<file path="config.mk">
export PLATFORM = ihp-sg13g2
export DESIGN_NAME = dot_product_ctrl_flat
export DESIGN_NICKNAME = d
export VERILOG_FILES = /design/src/rtl/dot_product_ctrl_if.sv /design/src/rtl/dot_product_ctrl.sv /design/src/flat_wrapper.sv
export SDC_FILE = /design/constraint.sdc
export NUM_CORES = 1
export LEC_CHECK = 0
export BUFFER_PORTS_ARGS = -buffer_cell sg13g2_buf_4
export CORE_MARGIN = 22
export CORE_UTILIZATION = 40
export DETAILED_ROUTE_END_ITERATION = 6
export PLACE_DENSITY = 0.62
export SYNTH_ARGS = -nofsm -noshare
export SYNTH_HDL_FRONTEND = slang
export SYNTH_SLANG_ARGS = --single-unit
export TNS_END_PERCENT = 30
</file>
<file path="constraint.sdc">
create_clock -name clk -period 4 [get_ports clk]
set_input_delay 0.8 -clock clk [delete_from_list [all_inputs] [get_ports clk]]
set_output_delay 0.8 -clock clk [all_outputs]
set_load 0.02 [all_outputs]
</file>
<file path="src/rtl/dot_product_ctrl_if.sv">
// -----------------------------------------------------------------------------
// dot_product_ctrl_if
//   Bundles every non-clock/reset signal of the dot-product sequencer: the
//   load port, the start/config inputs, the result handshake and both RAM
//   ports.
//   slave  : seen by dot_product_ctrl (loads/starts arrive, RAM is driven)
//   master : seen by the environment (front-end, consumer and RAM model)
// Signals
//   ld_valid/ld_addr/ld_data/ld_ready    load word handshake
//   start/len/base_a/base_b/wb_addr      run request and configuration
//   busy/res_valid/res_ready/result      status and result handshake
//   ram_we_*/ram_w_addr_*/ram_din_*      RAM write ports a and b
//   ram_r_addr_*/ram_dout_*              RAM read ports a and b (1-cycle data)
// -----------------------------------------------------------------------------
interface dot_product_ctrl_if #(
  parameter int WIDTH      = 8,
  parameter int ADDR_WIDTH = 3,
  parameter int ACC_WIDTH  = 2*WIDTH+ADDR_WIDTH
);
  logic                  ld_valid;
  logic [ADDR_WIDTH-1:0] ld_addr;
  logic [WIDTH-1:0]      ld_data;
  logic                  ld_ready;

  logic                  start;
  logic [ADDR_WIDTH:0]   len;
  logic [ADDR_WIDTH-1:0] base_a;
  logic [ADDR_WIDTH-1:0] base_b;
  logic [ADDR_WIDTH-1:0] wb_addr;

  logic                  busy;
  logic                  res_valid;
  logic                  res_ready;
  logic [ACC_WIDTH-1:0]  result;

  logic                  ram_we_a;
  logic                  ram_we_b;
  logic [ADDR_WIDTH-1:0] ram_w_addr_a;
  logic [ADDR_WIDTH-1:0] ram_w_addr_b;
  logic [WIDTH-1:0]      ram_din_a;
  logic [WIDTH-1:0]      ram_din_b;
  logic [ADDR_WIDTH-1:0] ram_r_addr_a;
  logic [ADDR_WIDTH-1:0] ram_r_addr_b;
  logic [WIDTH-1:0]      ram_dout_a;
  logic [WIDTH-1:0]      ram_dout_b;

  modport slave (
    input  ld_valid, ld_addr, ld_data, start, len, base_a, base_b, wb_addr,
           res_ready, ram_dout_a, ram_dout_b,
    output ld_ready, busy, res_valid, result,
           ram_we_a, ram_we_b, ram_w_addr_a, ram_w_addr_b, ram_din_a, ram_din_b,
           ram_r_addr_a, ram_r_addr_b
  );

  modport master (
    output ld_valid, ld_addr, ld_data, start, len, base_a, base_b, wb_addr,
           res_ready, ram_dout_a, ram_dout_b,
    input  ld_ready, busy, res_valid, result,
           ram_we_a, ram_we_b, ram_w_addr_a, ram_w_addr_b, ram_din_a, ram_din_b,
           ram_r_addr_a, ram_r_addr_b
  );
endinterface

</file>
<file path="src/rtl/dot_product_ctrl.sv">
// -----------------------------------------------------------------------------
// dot_product_ctrl
//   Owns both ports of a true-dual-port vector RAM. In IDLE it forwards load
//   words to port a; on start it streams A[base_a+i] (port a) and B[base_b+i]
//   (port b) and multiply-accumulates them into the dot product.
// Ports
//   clk    : clock, rising edge
//   rst_n  : asynchronous active-low reset
//   bus    : dot_product_ctrl_if.slave (load, start/config, result, RAM ports)
// Configuration macro
//   DOTP_WRITEBACK_EN : adds a WB state writing the result, saturated to
//                       WIDTH bits, to RAM[wb_addr] through port b.
// -----------------------------------------------------------------------------
module dot_product_ctrl #(
  parameter int WIDTH      = 8,
  parameter int ADDR_WIDTH = 3,
  parameter int DEPTH      = 8,
  parameter int ACC_WIDTH  = 2*WIDTH+ADDR_WIDTH
) (
  input logic                clk,
  input logic                rst_n,
  dot_product_ctrl_if.slave  bus
);

  typedef enum logic [2:0] {
    ST_IDLE,
    ST_RUN,
    ST_DRAIN,
`ifdef DOTP_WRITEBACK_EN
    ST_WB,
`endif
    ST_DONE
  } state_e;

  state_e                state_q;
  logic [ADDR_WIDTH:0]   idx_q;
  logic [ADDR_WIDTH:0]   len_q;
  logic [ADDR_WIDTH-1:0] r_addr_a_q;
  logic [ADDR_WIDTH-1:0] r_addr_b_q;
  logic                  dv_q;        // RAM data on dout belongs to this run
  logic [ACC_WIDTH-1:0]  acc_q;
  logic [ACC_WIDTH-1:0]  result_q;
  logic                  res_valid_q;
  logic                  busy_q;

  logic [ADDR_WIDTH:0]   len_clamp_d;
  logic [2*WIDTH-1:0]    prod_d;
  logic [ACC_WIDTH-1:0]  acc_sum_d;
  logic                  ld_fire_d;

  // Wrap an address into [0, DEPTH) so non-power-of-2 depths wrap correctly.
  function automatic logic [ADDR_WIDTH-1:0] wrap_addr(input logic [ADDR_WIDTH-1:0] a);
    return ADDR_WIDTH'(int'(a) % DEPTH);
  endfunction

  function automatic logic [ADDR_WIDTH-1:0] incr_addr(input logic [ADDR_WIDTH-1:0] a);
    return (a == ADDR_WIDTH'(DEPTH-1)) ? '0 : a + 1'b1;
  endfunction

  assign len_clamp_d = (bus.len > (ADDR_WIDTH+1)'(DEPTH)) ? (ADDR_WIDTH+1)'(DEPTH) : bus.len;
  assign prod_d      = (2*WIDTH)'(bus.ram_dout_a) * (2*WIDTH)'(bus.ram_dout_b);
  assign acc_sum_d   = acc_q + ACC_WIDTH'(prod_d);

  // Load path is combinational so a word is written on the accepting edge.
  assign bus.ld_ready     = (state_q == ST_IDLE) && !bus.start;
  assign ld_fire_d        = bus.ld_valid && bus.ld_ready;
  assign bus.ram_we_a     = ld_fire_d;
  assign bus.ram_w_addr_a = ld_fire_d ? bus.ld_addr : '0;
  assign bus.ram_din_a    = ld_fire_d ? bus.ld_data : '0;

  assign bus.ram_r_addr_a = r_addr_a_q;
  assign bus.ram_r_addr_b = r_addr_b_q;
  assign bus.busy         = busy_q;
  assign bus.res_valid    = res_valid_q;
  assign bus.result       = result_q;

`ifdef DOTP_WRITEBACK_EN
  logic [ADDR_WIDTH-1:0] wb_addr_q;
  logic                  we_b_q;
  logic [ADDR_WIDTH-1:0] w_addr_b_q;
  logic [WIDTH-1:0]      din_b_q;
  logic [WIDTH-1:0]      sat_d;

  assign sat_d            = (|acc_sum_d[ACC_WIDTH-1:WIDTH]) ? '1 : acc_sum_d[WIDTH-1:0];
  assign bus.ram_we_b     = we_b_q;
  assign bus.ram_w_addr_b = w_addr_b_q;
  assign bus.ram_din_b    = din_b_q;
`else
  assign bus.ram_we_b     = 1'b0;
  assign bus.ram_w_addr_b = '0;
  assign bus.ram_din_b    = '0;
`endif

  always_ff @(posedge clk or negedge rst_n) begin
    if (!rst_n) begin
      state_q     <= ST_IDLE;
      idx_q       <= '0;
      len_q       <= '0;
      r_addr_a_q  <= '0;
      r_addr_b_q  <= '0;
      dv_q        <= 1'b0;
      acc_q       <= '0;
      result_q    <= '0;
      res_valid_q <= 1'b0;
      busy_q      <= 1'b0;
`ifdef DOTP_WRITEBACK_EN
      wb_addr_q   <= '0;
      we_b_q      <= 1'b0;
      w_addr_b_q  <= '0;
      din_b_q     <= '0;
`endif
    end else begin
      // Read data lags the issued address by one cycle.
      dv_q <= (state_q == ST_RUN);
      if (dv_q) acc_q <= acc_sum_d;

      case (state_q)
        ST_IDLE: begin
          if (bus.start) begin
            len_q  <= len_clamp_d;
            idx_q  <= '0;
            acc_q  <= '0;
            busy_q <= 1'b1;
`ifdef DOTP_WRITEBACK_EN
            wb_addr_q <= bus.wb_addr;
`endif
            if (len_clamp_d == '0) begin
              result_q    <= '0;
              res_valid_q <= 1'b1;
              state_q     <= ST_DONE;
            end else begin
              r_addr_a_q <= wrap_addr(bus.base_a);
              r_addr_b_q <= wrap_addr(bus.base_b);
              state_q    <= ST_RUN;
            end
          end
        end
        ST_RUN: begin
          idx_q <= idx_q + 1'b1;
          if (idx_q == len_q - 1'b1) begin
            r_addr_a_q <= '0;
            r_addr_b_q <= '0;
            state_q    <= ST_DRAIN;
          end else begin
            r_addr_a_q <= incr_addr(r_addr_a_q);
            r_addr_b_q <= incr_addr(r_addr_b_q);
          end
        end
        ST_DRAIN: begin
          // Last product is on dout this cycle.
          result_q <= acc_sum_d;
          idx_q    <= '0;
`ifdef DOTP_WRITEBACK_EN
          we_b_q     <= 1'b1;
          w_addr_b_q <= wb_addr_q;
          din_b_q    <= sat_d;
          state_q    <= ST_WB;
`else
          res_valid_q <= 1'b1;
          state_q     <= ST_DONE;
`endif
        end
`ifdef DOTP_WRITEBACK_EN
        ST_WB: begin
          we_b_q      <= 1'b0;
          w_addr_b_q  <= '0;
          din_b_q     <= '0;
          res_valid_q <= 1'b1;
          state_q     <= ST_DONE;
        end
`endif
        ST_DONE: begin
          if (bus.res_ready) begin
            res_valid_q <= 1'b0;
            busy_q      <= 1'b0;
            state_q     <= ST_IDLE;
          end
        end
        default: begin
          state_q <= ST_IDLE;
        end
      endcase
    end
  end

endmodule

</file>
<file path="src/flat_wrapper.sv">
// flat-port wrapper written by rule: the top's interface ports become plain ports
module dot_product_ctrl_flat 
#(
  parameter int WIDTH      = 8,
  parameter int ADDR_WIDTH = 3,
  parameter int DEPTH      = 8,
  parameter int ACC_WIDTH  = 2*WIDTH+ADDR_WIDTH
)
  (clk, rst_n, bus_ld_valid, bus_ld_addr, bus_ld_data, bus_start, bus_len, bus_base_a, bus_base_b, bus_wb_addr, bus_res_ready, bus_ram_dout_a, bus_ram_dout_b, bus_ld_ready, bus_busy, bus_res_valid, bus_result, bus_ram_we_a, bus_ram_we_b, bus_ram_w_addr_a, bus_ram_w_addr_b, bus_ram_din_a, bus_ram_din_b, bus_ram_r_addr_a, bus_ram_r_addr_b);
  dot_product_ctrl_if #(.WIDTH(WIDTH), .ADDR_WIDTH(ADDR_WIDTH), .ACC_WIDTH(ACC_WIDTH)) bus_i ();
  input logic clk;
  input logic rst_n;
  input wire logic [$bits(bus_i.ld_valid)-1:0] bus_ld_valid;
  input wire logic [$bits(bus_i.ld_addr)-1:0] bus_ld_addr;
  input wire logic [$bits(bus_i.ld_data)-1:0] bus_ld_data;
  input wire logic [$bits(bus_i.start)-1:0] bus_start;
  input wire logic [$bits(bus_i.len)-1:0] bus_len;
  input wire logic [$bits(bus_i.base_a)-1:0] bus_base_a;
  input wire logic [$bits(bus_i.base_b)-1:0] bus_base_b;
  input wire logic [$bits(bus_i.wb_addr)-1:0] bus_wb_addr;
  input wire logic [$bits(bus_i.res_ready)-1:0] bus_res_ready;
  input wire logic [$bits(bus_i.ram_dout_a)-1:0] bus_ram_dout_a;
  input wire logic [$bits(bus_i.ram_dout_b)-1:0] bus_ram_dout_b;
  output wire logic [$bits(bus_i.ld_ready)-1:0] bus_ld_ready;
  output wire logic [$bits(bus_i.busy)-1:0] bus_busy;
  output wire logic [$bits(bus_i.res_valid)-1:0] bus_res_valid;
  output wire logic [$bits(bus_i.result)-1:0] bus_result;
  output wire logic [$bits(bus_i.ram_we_a)-1:0] bus_ram_we_a;
  output wire logic [$bits(bus_i.ram_we_b)-1:0] bus_ram_we_b;
  output wire logic [$bits(bus_i.ram_w_addr_a)-1:0] bus_ram_w_addr_a;
  output wire logic [$bits(bus_i.ram_w_addr_b)-1:0] bus_ram_w_addr_b;
  output wire logic [$bits(bus_i.ram_din_a)-1:0] bus_ram_din_a;
  output wire logic [$bits(bus_i.ram_din_b)-1:0] bus_ram_din_b;
  output wire logic [$bits(bus_i.ram_r_addr_a)-1:0] bus_ram_r_addr_a;
  output wire logic [$bits(bus_i.ram_r_addr_b)-1:0] bus_ram_r_addr_b;
  assign bus_i.ld_valid = bus_ld_valid;
  assign bus_i.ld_addr = bus_ld_addr;
  assign bus_i.ld_data = bus_ld_data;
  assign bus_i.start = bus_start;
  assign bus_i.len = bus_len;
  assign bus_i.base_a = bus_base_a;
  assign bus_i.base_b = bus_base_b;
  assign bus_i.wb_addr = bus_wb_addr;
  assign bus_i.res_ready = bus_res_ready;
  assign bus_i.ram_dout_a = bus_ram_dout_a;
  assign bus_i.ram_dout_b = bus_ram_dout_b;
  assign bus_ld_ready = bus_i.ld_ready;
  assign bus_busy = bus_i.busy;
  assign bus_res_valid = bus_i.res_valid;
  assign bus_result = bus_i.result;
  assign bus_ram_we_a = bus_i.ram_we_a;
  assign bus_ram_we_b = bus_i.ram_we_b;
  assign bus_ram_w_addr_a = bus_i.ram_w_addr_a;
  assign bus_ram_w_addr_b = bus_i.ram_w_addr_b;
  assign bus_ram_din_a = bus_i.ram_din_a;
  assign bus_ram_din_b = bus_i.ram_din_b;
  assign bus_ram_r_addr_a = bus_i.ram_r_addr_a;
  assign bus_ram_r_addr_b = bus_i.ram_r_addr_b;
  dot_product_ctrl #(.WIDTH(WIDTH), .ADDR_WIDTH(ADDR_WIDTH), .DEPTH(DEPTH), .ACC_WIDTH(ACC_WIDTH)) u_core (.clk(clk), .rst_n(rst_n), .bus(bus_i));
endmodule
</file>
==> metrics, run 1 <==
outcome finished, violations left; failing checks max-fanout violations; post-synth top area cell dfrbpq_1; Total GRT Usage 6.86%; vias per cell 6.00; nets between 1000 and 1500; RSZ-0062 raised after global routing false; CP arrival 3.50 ns; fin. max-slew vios 0; worst min path class reg2reg; post-CTS setup buffer count 0; first-pass GRT wire length 39600 µm; I/O pins between 90 and 100; post-synthesis sequential area ratio a little under a quarter; final worst path period share 83.2%; Hold EP u_core.bus.result[15]; depth of the worst register-to-register path 15; YS warnings 1; vias post-DR about 6400; GP Congestion approximately 0.50; VDD IR max between 6 and 7 mV; TNS Setup 0 ns; Hold Fails Final Rpt 0; root buffer cell buf_8; routed len/inst approximately 23 µm; I/O Buffers 81; worst-skew pair later-pin latency 0.29 ns; Rel. slew slack 84.1%; Routed WL around 24000 µm; count leader, synth nand2_1; largest net degree at the start of global routing 17; CTS tree done; Clock Sinks 57; Detail Route Antenna Nets 0; # setup viols final 0; Primary FF master, synth dfrbpq_1; Crit Path Class in2reg; Tot Pwr 0.00468 W; CP max FO 8; synth top area cells dfrbpq_1 23%, xnor2_1 11%, nand2_1 8.0%, o21ai_1 7.3%, a21oi_1 5.2%; 1st-iter DRT viols roughly 210; total CTS buffers 17; MaxCap Viol Count 0; worst hold margin between 0.2 and 0.3 ns; row cnt 45; Inst Count DP slightly above 1000; vias in the first global route approximately 6400; PostCTS Resize Cnt 0; Reg2Reg Launch Point u_core.acc_q[1]; Area Overhead vs Synth 12.0%; share of the synthesized area in the top cell type a little under a quarter; ant diodes 0; syn_area_per_cell approximately 12 µm²; DR DRC count 0; gr ovfl total 0; Clock Skews ~0.0084 ns; Mapped Area 0.0120 mm²; CTS H-tree lvls 4; synth unique cells 38; share of cells above drive strength 1 roughly 11%; Worst Min Path Start u_core.bus.result[15]; Gate Count Post-Synth between 900 and 1000; flop2flop setup slack approximately 1.3 ns; FF+latch count, synth between 50 and 60; Clock transition at path regs roughly 0.03 ns; Final Critical Period 3.33 ns; Worst setup SP type input pin; static leakage 1070 nW; initial antenna violation count 0; hold path cells 2; Worst-Margin Slew around 0.4 ns; Setup crit end kind flop; Worst EP required 4.17 ns; drt first pass iters 4; Horiz. Die Dim approximately 220 µm; top cells by count, synth 132 x nand2_1, 97 x o21ai_1, 93 x xnor2_1, 78 x nor2_1, 69 x a21oi_1; core box area approximately 0.03 mm²; die area about 0.047 mm²; Initial Util 40.8%; CTS max path bufs 2; cts hold-fix bufs 0; Pwr per Cell Area approximately 350 mW/mm²; Layout Cells excl Fill 1060; max-fanout violation count 1; die height around 220 µm; Max Fclk approximately 0.3 GHz; Tapcells 0; reg-to-reg endpoint u_core.acc_q[18]; HPWL after DPL 19800 µm
## stage by stage
step	instance area, µm²	util (%)	setup WS [ns]
finish	13400	45.7	0.672
global route	13400	45.7	0.420
CTS	13400	45.7	0.659
detailed placement	12600	43.0	0.367
global placement	12600	43.0	0.418
floorplan	12100	-	0.891
## cells in the final DEF, fill, tap and decap left out, types with 36 or more instances in the layout
cell	synthesis	layout
nand2_1	132	132
o21ai_1	97	97
xnor2_1	93	93
buf_4	13	81
nor2_1	78	78
a21oi_1	69	69
dfrbpq_1	57	57
buf_1	51	55
and2_1	49	49
inv_1	31	38
xor2_1	36	36
## sequential cells by signal (all words and copies together), names as in the netlist
name	cells
u_core.bus.ram_r_addr_a	3
u_core.idx_q	4
u_core.len_q	4
u_core.bus.res_valid	1
u_core.bus.ram_r_addr_b	3
u_core.bus.result	19
u_core.state_q	2
u_core.acc_q	19
u_core.dv_q	1
u_core.bus.busy	1
## worst max-delay path: stages
cell and delay [ns]:
buf_4 0.08, buf_1 0.17, and2_2 0.16, xnor2_1 0.09, xnor2_1 0.15, xor2_1 0.27, nand4_1 0.15, a21o_1 0.15
a221oi_1 0.30, and3_2 0.25, a22oi_1 0.06, or2_1 0.12, nand4_1 0.08, a21o_2 0.18, o21ai_1 0.22, a21oi_2 0.10
mux2_1 0.17
## report_power, final
group          total [W]  switching, W  internal, W
clock           0.000825      0.000222     0.000602
combinational    0.00254       0.00148      0.00106
sequential       0.00131      0.000161      0.00115
total            0.00468       0.00187      0.00281
## kinds of logic (layout without fill, tap and decap cells)
family,after synthesis,after routing,synth area share (%)
compound gates,236,236,19.9
flops,57,57,23.3
buf+inv,122,194,10.0
simple gates,425,425,30.1
mux,7,7,1.06
xor+xnor,129,129,15.6
other cells,1,12,0.0605
## cell type report
cell class / instances / area, µm²
fill: 1864 / 16000
multi-input combinational: 797 / 7990
sequential: 57 / 2790
timing repair buffer: 137 / 1580
clock buffer: 17 / 749
inverter: 33 / 183
tie: 12 / 87.1
clock inverter: 7 / 38.1
## layer usage
| metal | global-route usage [%] | wire (µm) | part of all wire (%) |
|---|---|---|---|
| Metal2 | 17.5 | 13600 | 57 |
| Metal3 | 10.7 | 10100 | 42 |
| Metal4 | 0 | 308 | 1.3 |
| Metal5 | 0 | 0 | 0 |
## how the worst max path moves through the flow
stage	startpoint	endpoint
after floorplan	bus_ram_dout_b[2]	u_core.acc_q[18]
after global placement	bus_ram_dout_b[1]	u_core.acc_q[18]
after detailed placement	bus_ram_dout_b[1]	u_core.acc_q[17]
after CTS	bus_ram_dout_b[1]	u_core.acc_q[18]
after global routing	bus_ram_dout_b[1]	u_core.acc_q[18]
final	bus_ram_dout_b[1]	u_core.acc_q[18]
Power figures use the tool's default switching activity.
==> inputs of run 2 (changes only) <==
- clock period: 4 -> 3.1 ns (I/O delays scaled with it)
==> metrics, run 2 (synthesis gave the netlist of run 1 again) <==
first-pass GRT wire length 40400 µm; I/O pins slightly below 100; CP max FO 8; Pwr per Cell Area 441 mW/mm²; I/O Buffers slightly above 80; # setup viols final 0; cts hold-fix bufs 0; Clock Sinks 57; Clock transition at path regs ~0.030 ns; Horiz. Die Dim ~220 µm; Routed WL roughly 25000 µm; routed len/inst ~22 µm; MaxCap Viol Count 0; CTS H-tree lvls 4; Worst-Margin Slew a little over 0.4 ns; PostCTS Resize Cnt 0; Setup crit end kind flop; Worst setup SP type input pin; GP Congestion ~0.50; largest net degree at the start of global routing 17; hold path cells 2; vias post-DR between 6000 and 7000; DR DRC count 0; CP arrival around 3.0 ns; failing checks max-fanout violations; Crit Path Class in2reg; 1st-iter DRT viols between 200 and 250; max-fanout violation count 1; core box area 0.0294 mm²; final worst path period share between 90% and 100%; Worst EP required between 3 and 4 ns; Tot Pwr ~0.0063 W; Hold Fails Final Rpt 0; row cnt 45; ant diodes 0; Placement Cell Area 0.0135 mm²; worst-skew pair later-pin latency ~0.29 ns; vias in the first global route approximately 6600; Metal4 wire len around 350 µm; depth of the worst register-to-register path 17; initial antenna violation count 0; worst hold margin between 0.2 and 0.3 ns; VDD IR max 11.7 mV; Area Overhead vs Synth 19.2%; nets 1184; fin. max-slew vios 0; die height about 220 µm; Final Critical Period approximately 2.8 ns; design area ~0.014 mm²; share of cells above drive strength 1 12.0%; gr ovfl total 0; Total GRT Usage 7.05%; worst min path class reg2reg; die area 0.0471 mm²; Tapcells 0; Rel. slew slack a little over four fifths; root buffer cell buf_8; Initial Util around two fifths; drt first pass iters 5; DR WL Metal3 between 10000 and 15000 µm; post-CTS setup buffer count 0; DRT Metal2 WL between 10000 and 15000 µm; static leakage between 1000 and 1500 nW; Max Fclk about 0.35 GHz; commonest non-fill, non-tap cells in the layout 132 x nand2_1, 118 x buf_1, 97 x o21ai_1; outcome finished, violations left; RSZ-0062 raised after global routing false; Detail Route Antenna Nets 0; Clock Skews just under 0.005 ns; most common library cell in the layout ignoring fill and taps nand2_1; vias per cell roughly 5.8; total CTS buffers 17; CTS tree done; HPWL after DPL slightly above 20000 µm; CTS max path bufs 2
run 2: cell count changes in the layout (fill, tap and decap cells not counted):
cell / delta
buf_1: +63
buf_16: +1
buf_2: +7
buf_4: +1
buf_8: +12
run 2: layer usage:
metal   up-vias  global-route usage, %  share of wire (%)
Metal1     3621                      -                  -
Metal2     2863                   18.4                 58
Metal3       90                   10.7                 40
Metal4        6                      0                1.4
Metal5        -                      0               0.17
run 2: final timing paths:
check	startpoint	end	slack, ns
min in group asynchronous	rst_n	u_core.acc_q[18]	0.54
max reg2reg	u_core.acc_q[1]	u_core.bus.result[12]	0.56
min reg2reg	u_core.bus.result[8]	u_core.bus.result[8]	0.28
max	bus_ram_dout_a[2]	u_core.bus.result[14]	0.26
min	u_core.bus.result[8]	u_core.bus.result[8]	0.28
max in group asynchronous	rst_n	u_core.acc_q[0]	1.76
run 2: layout make-up:
type | count | area (µm²)
Clock buffer | 17 | 749
Clock inverter | 7 | 38.1
Fill cell | 1838 | 15100
Inverter | 33 | 183
Multi-Input combinational cell | 797 | 7990
Sequential cell | 57 | 2790
Tie cell | 12 | 87.1
Timing Repair Buffer | 221 | 2450
run 2: critical path: stages:
cell and delay, ns:
buf_4 0.11, buf_2 0.10, nand2_1 0.13, a21oi_1 0.14, a221oi_1 0.10, o21ai_1 0.18
xnor2_1 0.14, xnor2_1 0.20, a21o_1 0.17, a22oi_1 0.09, o21ai_1 0.10, or2_1 0.09
nand4_1 0.17, buf_1 0.14, buf_1 0.08, a221oi_1 0.14, nor3_1 0.07, or3_1 0.17
o21ai_1 0.09
run 2: stage by stage:
step	util (%)	cells	setup WS (ns)	setup TNS (ns)
final	48.6	1144	0.264	0
after floorplan	-	988	0.171	0
after global placement	45.9	1120	0.0280	0
after global routing	48.6	1144	0.0111	0
after CTS	48.6	1144	0.268	0
after detailed placement	45.9	1120	-0.0270	-0.0375
run 2: power breakdown:
group,internal (W),switching (W)
clock,0.000777,0.000288
sequential,0.00149,0.000202
combinational,0.00155,0.00201
==> inputs of run 3 (changes only) <==
- RECOVER_POWER: not set -> 25
==> metrics, run 3 (synthesis gave the netlist of run 1 again) <==
die area ~0.047 mm²; Clk pwr share 16.9%; Slowest cell on crit path xnor2_1; DR WL Metal3 ~10000 µm; Metal4 wire len 336 µm; worst-skew pair later-pin latency roughly 0.29 ns; first-pass GRT wire length between 40000 and 50000 µm; Initial Util roughly two fifths; Worst-Margin Slew a little over 0.4 ns; total CTS buffers 17; vias post-DR 6572; worst min path class reg2reg; Reg2Reg Launch Point u_core.acc_q[1]; RSZ-0062 raised after global routing false; vias per cell around 5.7; 1st-iter DRT viols 249; Final Critical Period approximately 2.8 ns; register area 0.00279 mm²; flop2flop setup slack around 0.56 ns; max-fanout violation count 1; VDD IR max around 12 mV; I/O pins 97; Clock transition at path regs 0.03 ns; part of the power in registers between 20% and 30%; initial antenna violation count 0; Area Overhead vs Synth 19.1%; CP max FO 8; failing checks max-fanout violations; Pwr per Cell Area approximately 440 mW/mm²; Worst setup SP type input pin; cts hold-fix bufs 0; Setup crit end kind flop; DR DRC count 0; switching power around 0.0025 W; Worst Min Path Start u_core.bus.result[8]; outcome finished, violations left; Rel. slew slack 84.0%; switch share 39.6%; Logic pwr share between 50 and 60%; Routed WL approximately 25000 µm; Horiz. Die Dim ~220 µm; depth of the worst register-to-register path 17; reg-to-reg endpoint u_core.bus.result[12]; final core occ 48.6%; max incr delay on CP 0.20 ns; PostCTS Resize Cnt 0; hold path cells 2; most common library cell in the layout ignoring fill and taps nand2_1; Clock Sinks between 50 and 60; Filler cells 1840; CTS H-tree lvls 4; root buffer cell buf_8; GP Congestion ~0.5; commonest non-fill, non-tap cells in the layout 132 x nand2_1, 120 x buf_1, 97 x o21ai_1; ant diodes 0; vias in the first global route 6627; Clock Skews 0.00493 ns; Final WS setup ~0.26 ns; Pint roughly 0.0038 W; CTS max path bufs 2; row cnt 45; Setup WS pre-CTS -0.0270 ns; final worst path period share around nine tenths; die height about 220 µm; Inst Count DP 1120; critical path, cell by cell buf_4 -> buf_2 -> nand2_1 -> a21oi_1 -> a221oi_1 -> o21ai_1 -> xnor2_1 -> xnor2_1 -> a21o_1 -> a22oi_1 -> o21ai_1 -> or2_1 -> nand4_1 -> buf_1 -> buf_1 -> a221oi_1 -> nor3_1 -> or3_1 -> o21ai_1; Layout Cells excl Fill around 1100; HPWL after DPL roughly 21000 µm; CP arrival 3.00 ns; MaxCap Viol Count 0; DRT Metal2 WL about 14000 µm; Tapcells 0; core box area 0.0294 mm²; gr ovfl total 0; drt first pass iters 5; routed len/inst approximately 22 µm; Detail Route Antenna Nets 0; # setup viols final 0; fin. max-slew vios 0; static leakage between 1000 and 1500 nW; I/O Buffers roughly 80; Max Fclk 0.353 GHz; CP dominant cell by count o21ai_1; CTS tree done; Worst EP required 3.26 ns; post-CTS setup buffer count 0; Hold EP u_core.bus.result[8]; largest net degree at the start of global routing 17; Hold Fails Final Rpt 0; share of cells above drive strength 1 about an eighth; Tot Pwr roughly 0.0063 W; Crit Path Class in2reg; nets between 1000 and 1500; Multi-input gate area 0.00799 mm²; Total GRT Usage 7.05%
==> run 3: cell types whose count changed in the layout (fill, tap and decap cells not counted) <==
cell | before | now
buf_1 | 118 | 120
buf_2 | 8 | 7
buf_4 | 82 | 81
==> run 3: critical path, delay by kind of cell <==
family / cells / cell delay [ns]
XOR/XNOR: 2 / 0.34
AND/OR/NAND/NOR: 5 / 0.63
buffers and inverters: 4 / 0.43
AO/OA/AOI/OAI: 8 / 1.01
==> run 3: power groups by stage <==
stage	clock, W	combinational [W]	sequential, W
6_report	0.00107	0.00355	0.00169
5_1_grt	0.00111	0.00398	0.00173
4_1_cts	0.00108	0.00357	0.00169
3_5_place_dp	0	0.00355	0.00170
3_3_place_gp	0	0.00348	0.00169
2_1_floorplan	0	0.00260	0.00167
==> run 3: cell type report <==
cell class                 count  share of cell area [%]
multi-input combinational    797                    56.0
tie                           12                   0.610
sequential                    57                    19.6
inverter                      33                    1.28
timing repair buffer         221                    17.1
clock buffer                  17                    5.25
clock inverter                 7                   0.267
==> run 3: metrics by stage <==
| step | hold WS [ns] | TNS (ns) | area (µm²) |
|---|---|---|---|
| after floorplan | 0.270 | 0 | 12100 |
| after global placement | 0.276 | 0 | 13500 |
| after detailed placement | 0.279 | -0.0375 | 13500 |
| after CTS | 0.286 | 0 | 14300 |
| after global routing | 0.303 | 0 | 14300 |
| final | 0.284 | 0 | 14300 |
==> run 3: routing by layer <==
metal   global-route usage, %  part of all wire [%]
Metal3                   10.7                    40
Metal4                      0                   1.4
Metal2                   18.4                    58
Metal5                      0                  0.17
==> run 3: worst max path at each step <==
stage	startpoint	to	slack, ns	cells past startpoint
4_1_cts	bus_ram_dout_a[2]	u_core.bus.result[12]	0.27	19
2_1_floorplan	bus_ram_dout_b[2]	u_core.acc_q[18]	0.17	20
6_report	bus_ram_dout_a[2]	u_core.bus.result[14]	0.26	19
3_5_place_dp	bus_ram_dout_a[2]	u_core.bus.result[12]	-0.03	19
5_1_grt	bus_ram_dout_a[2]	u_core.bus.result[12]	0.01	19
3_3_place_gp	bus_ram_dout_a[2]	u_core.bus.result[12]	0.03	19
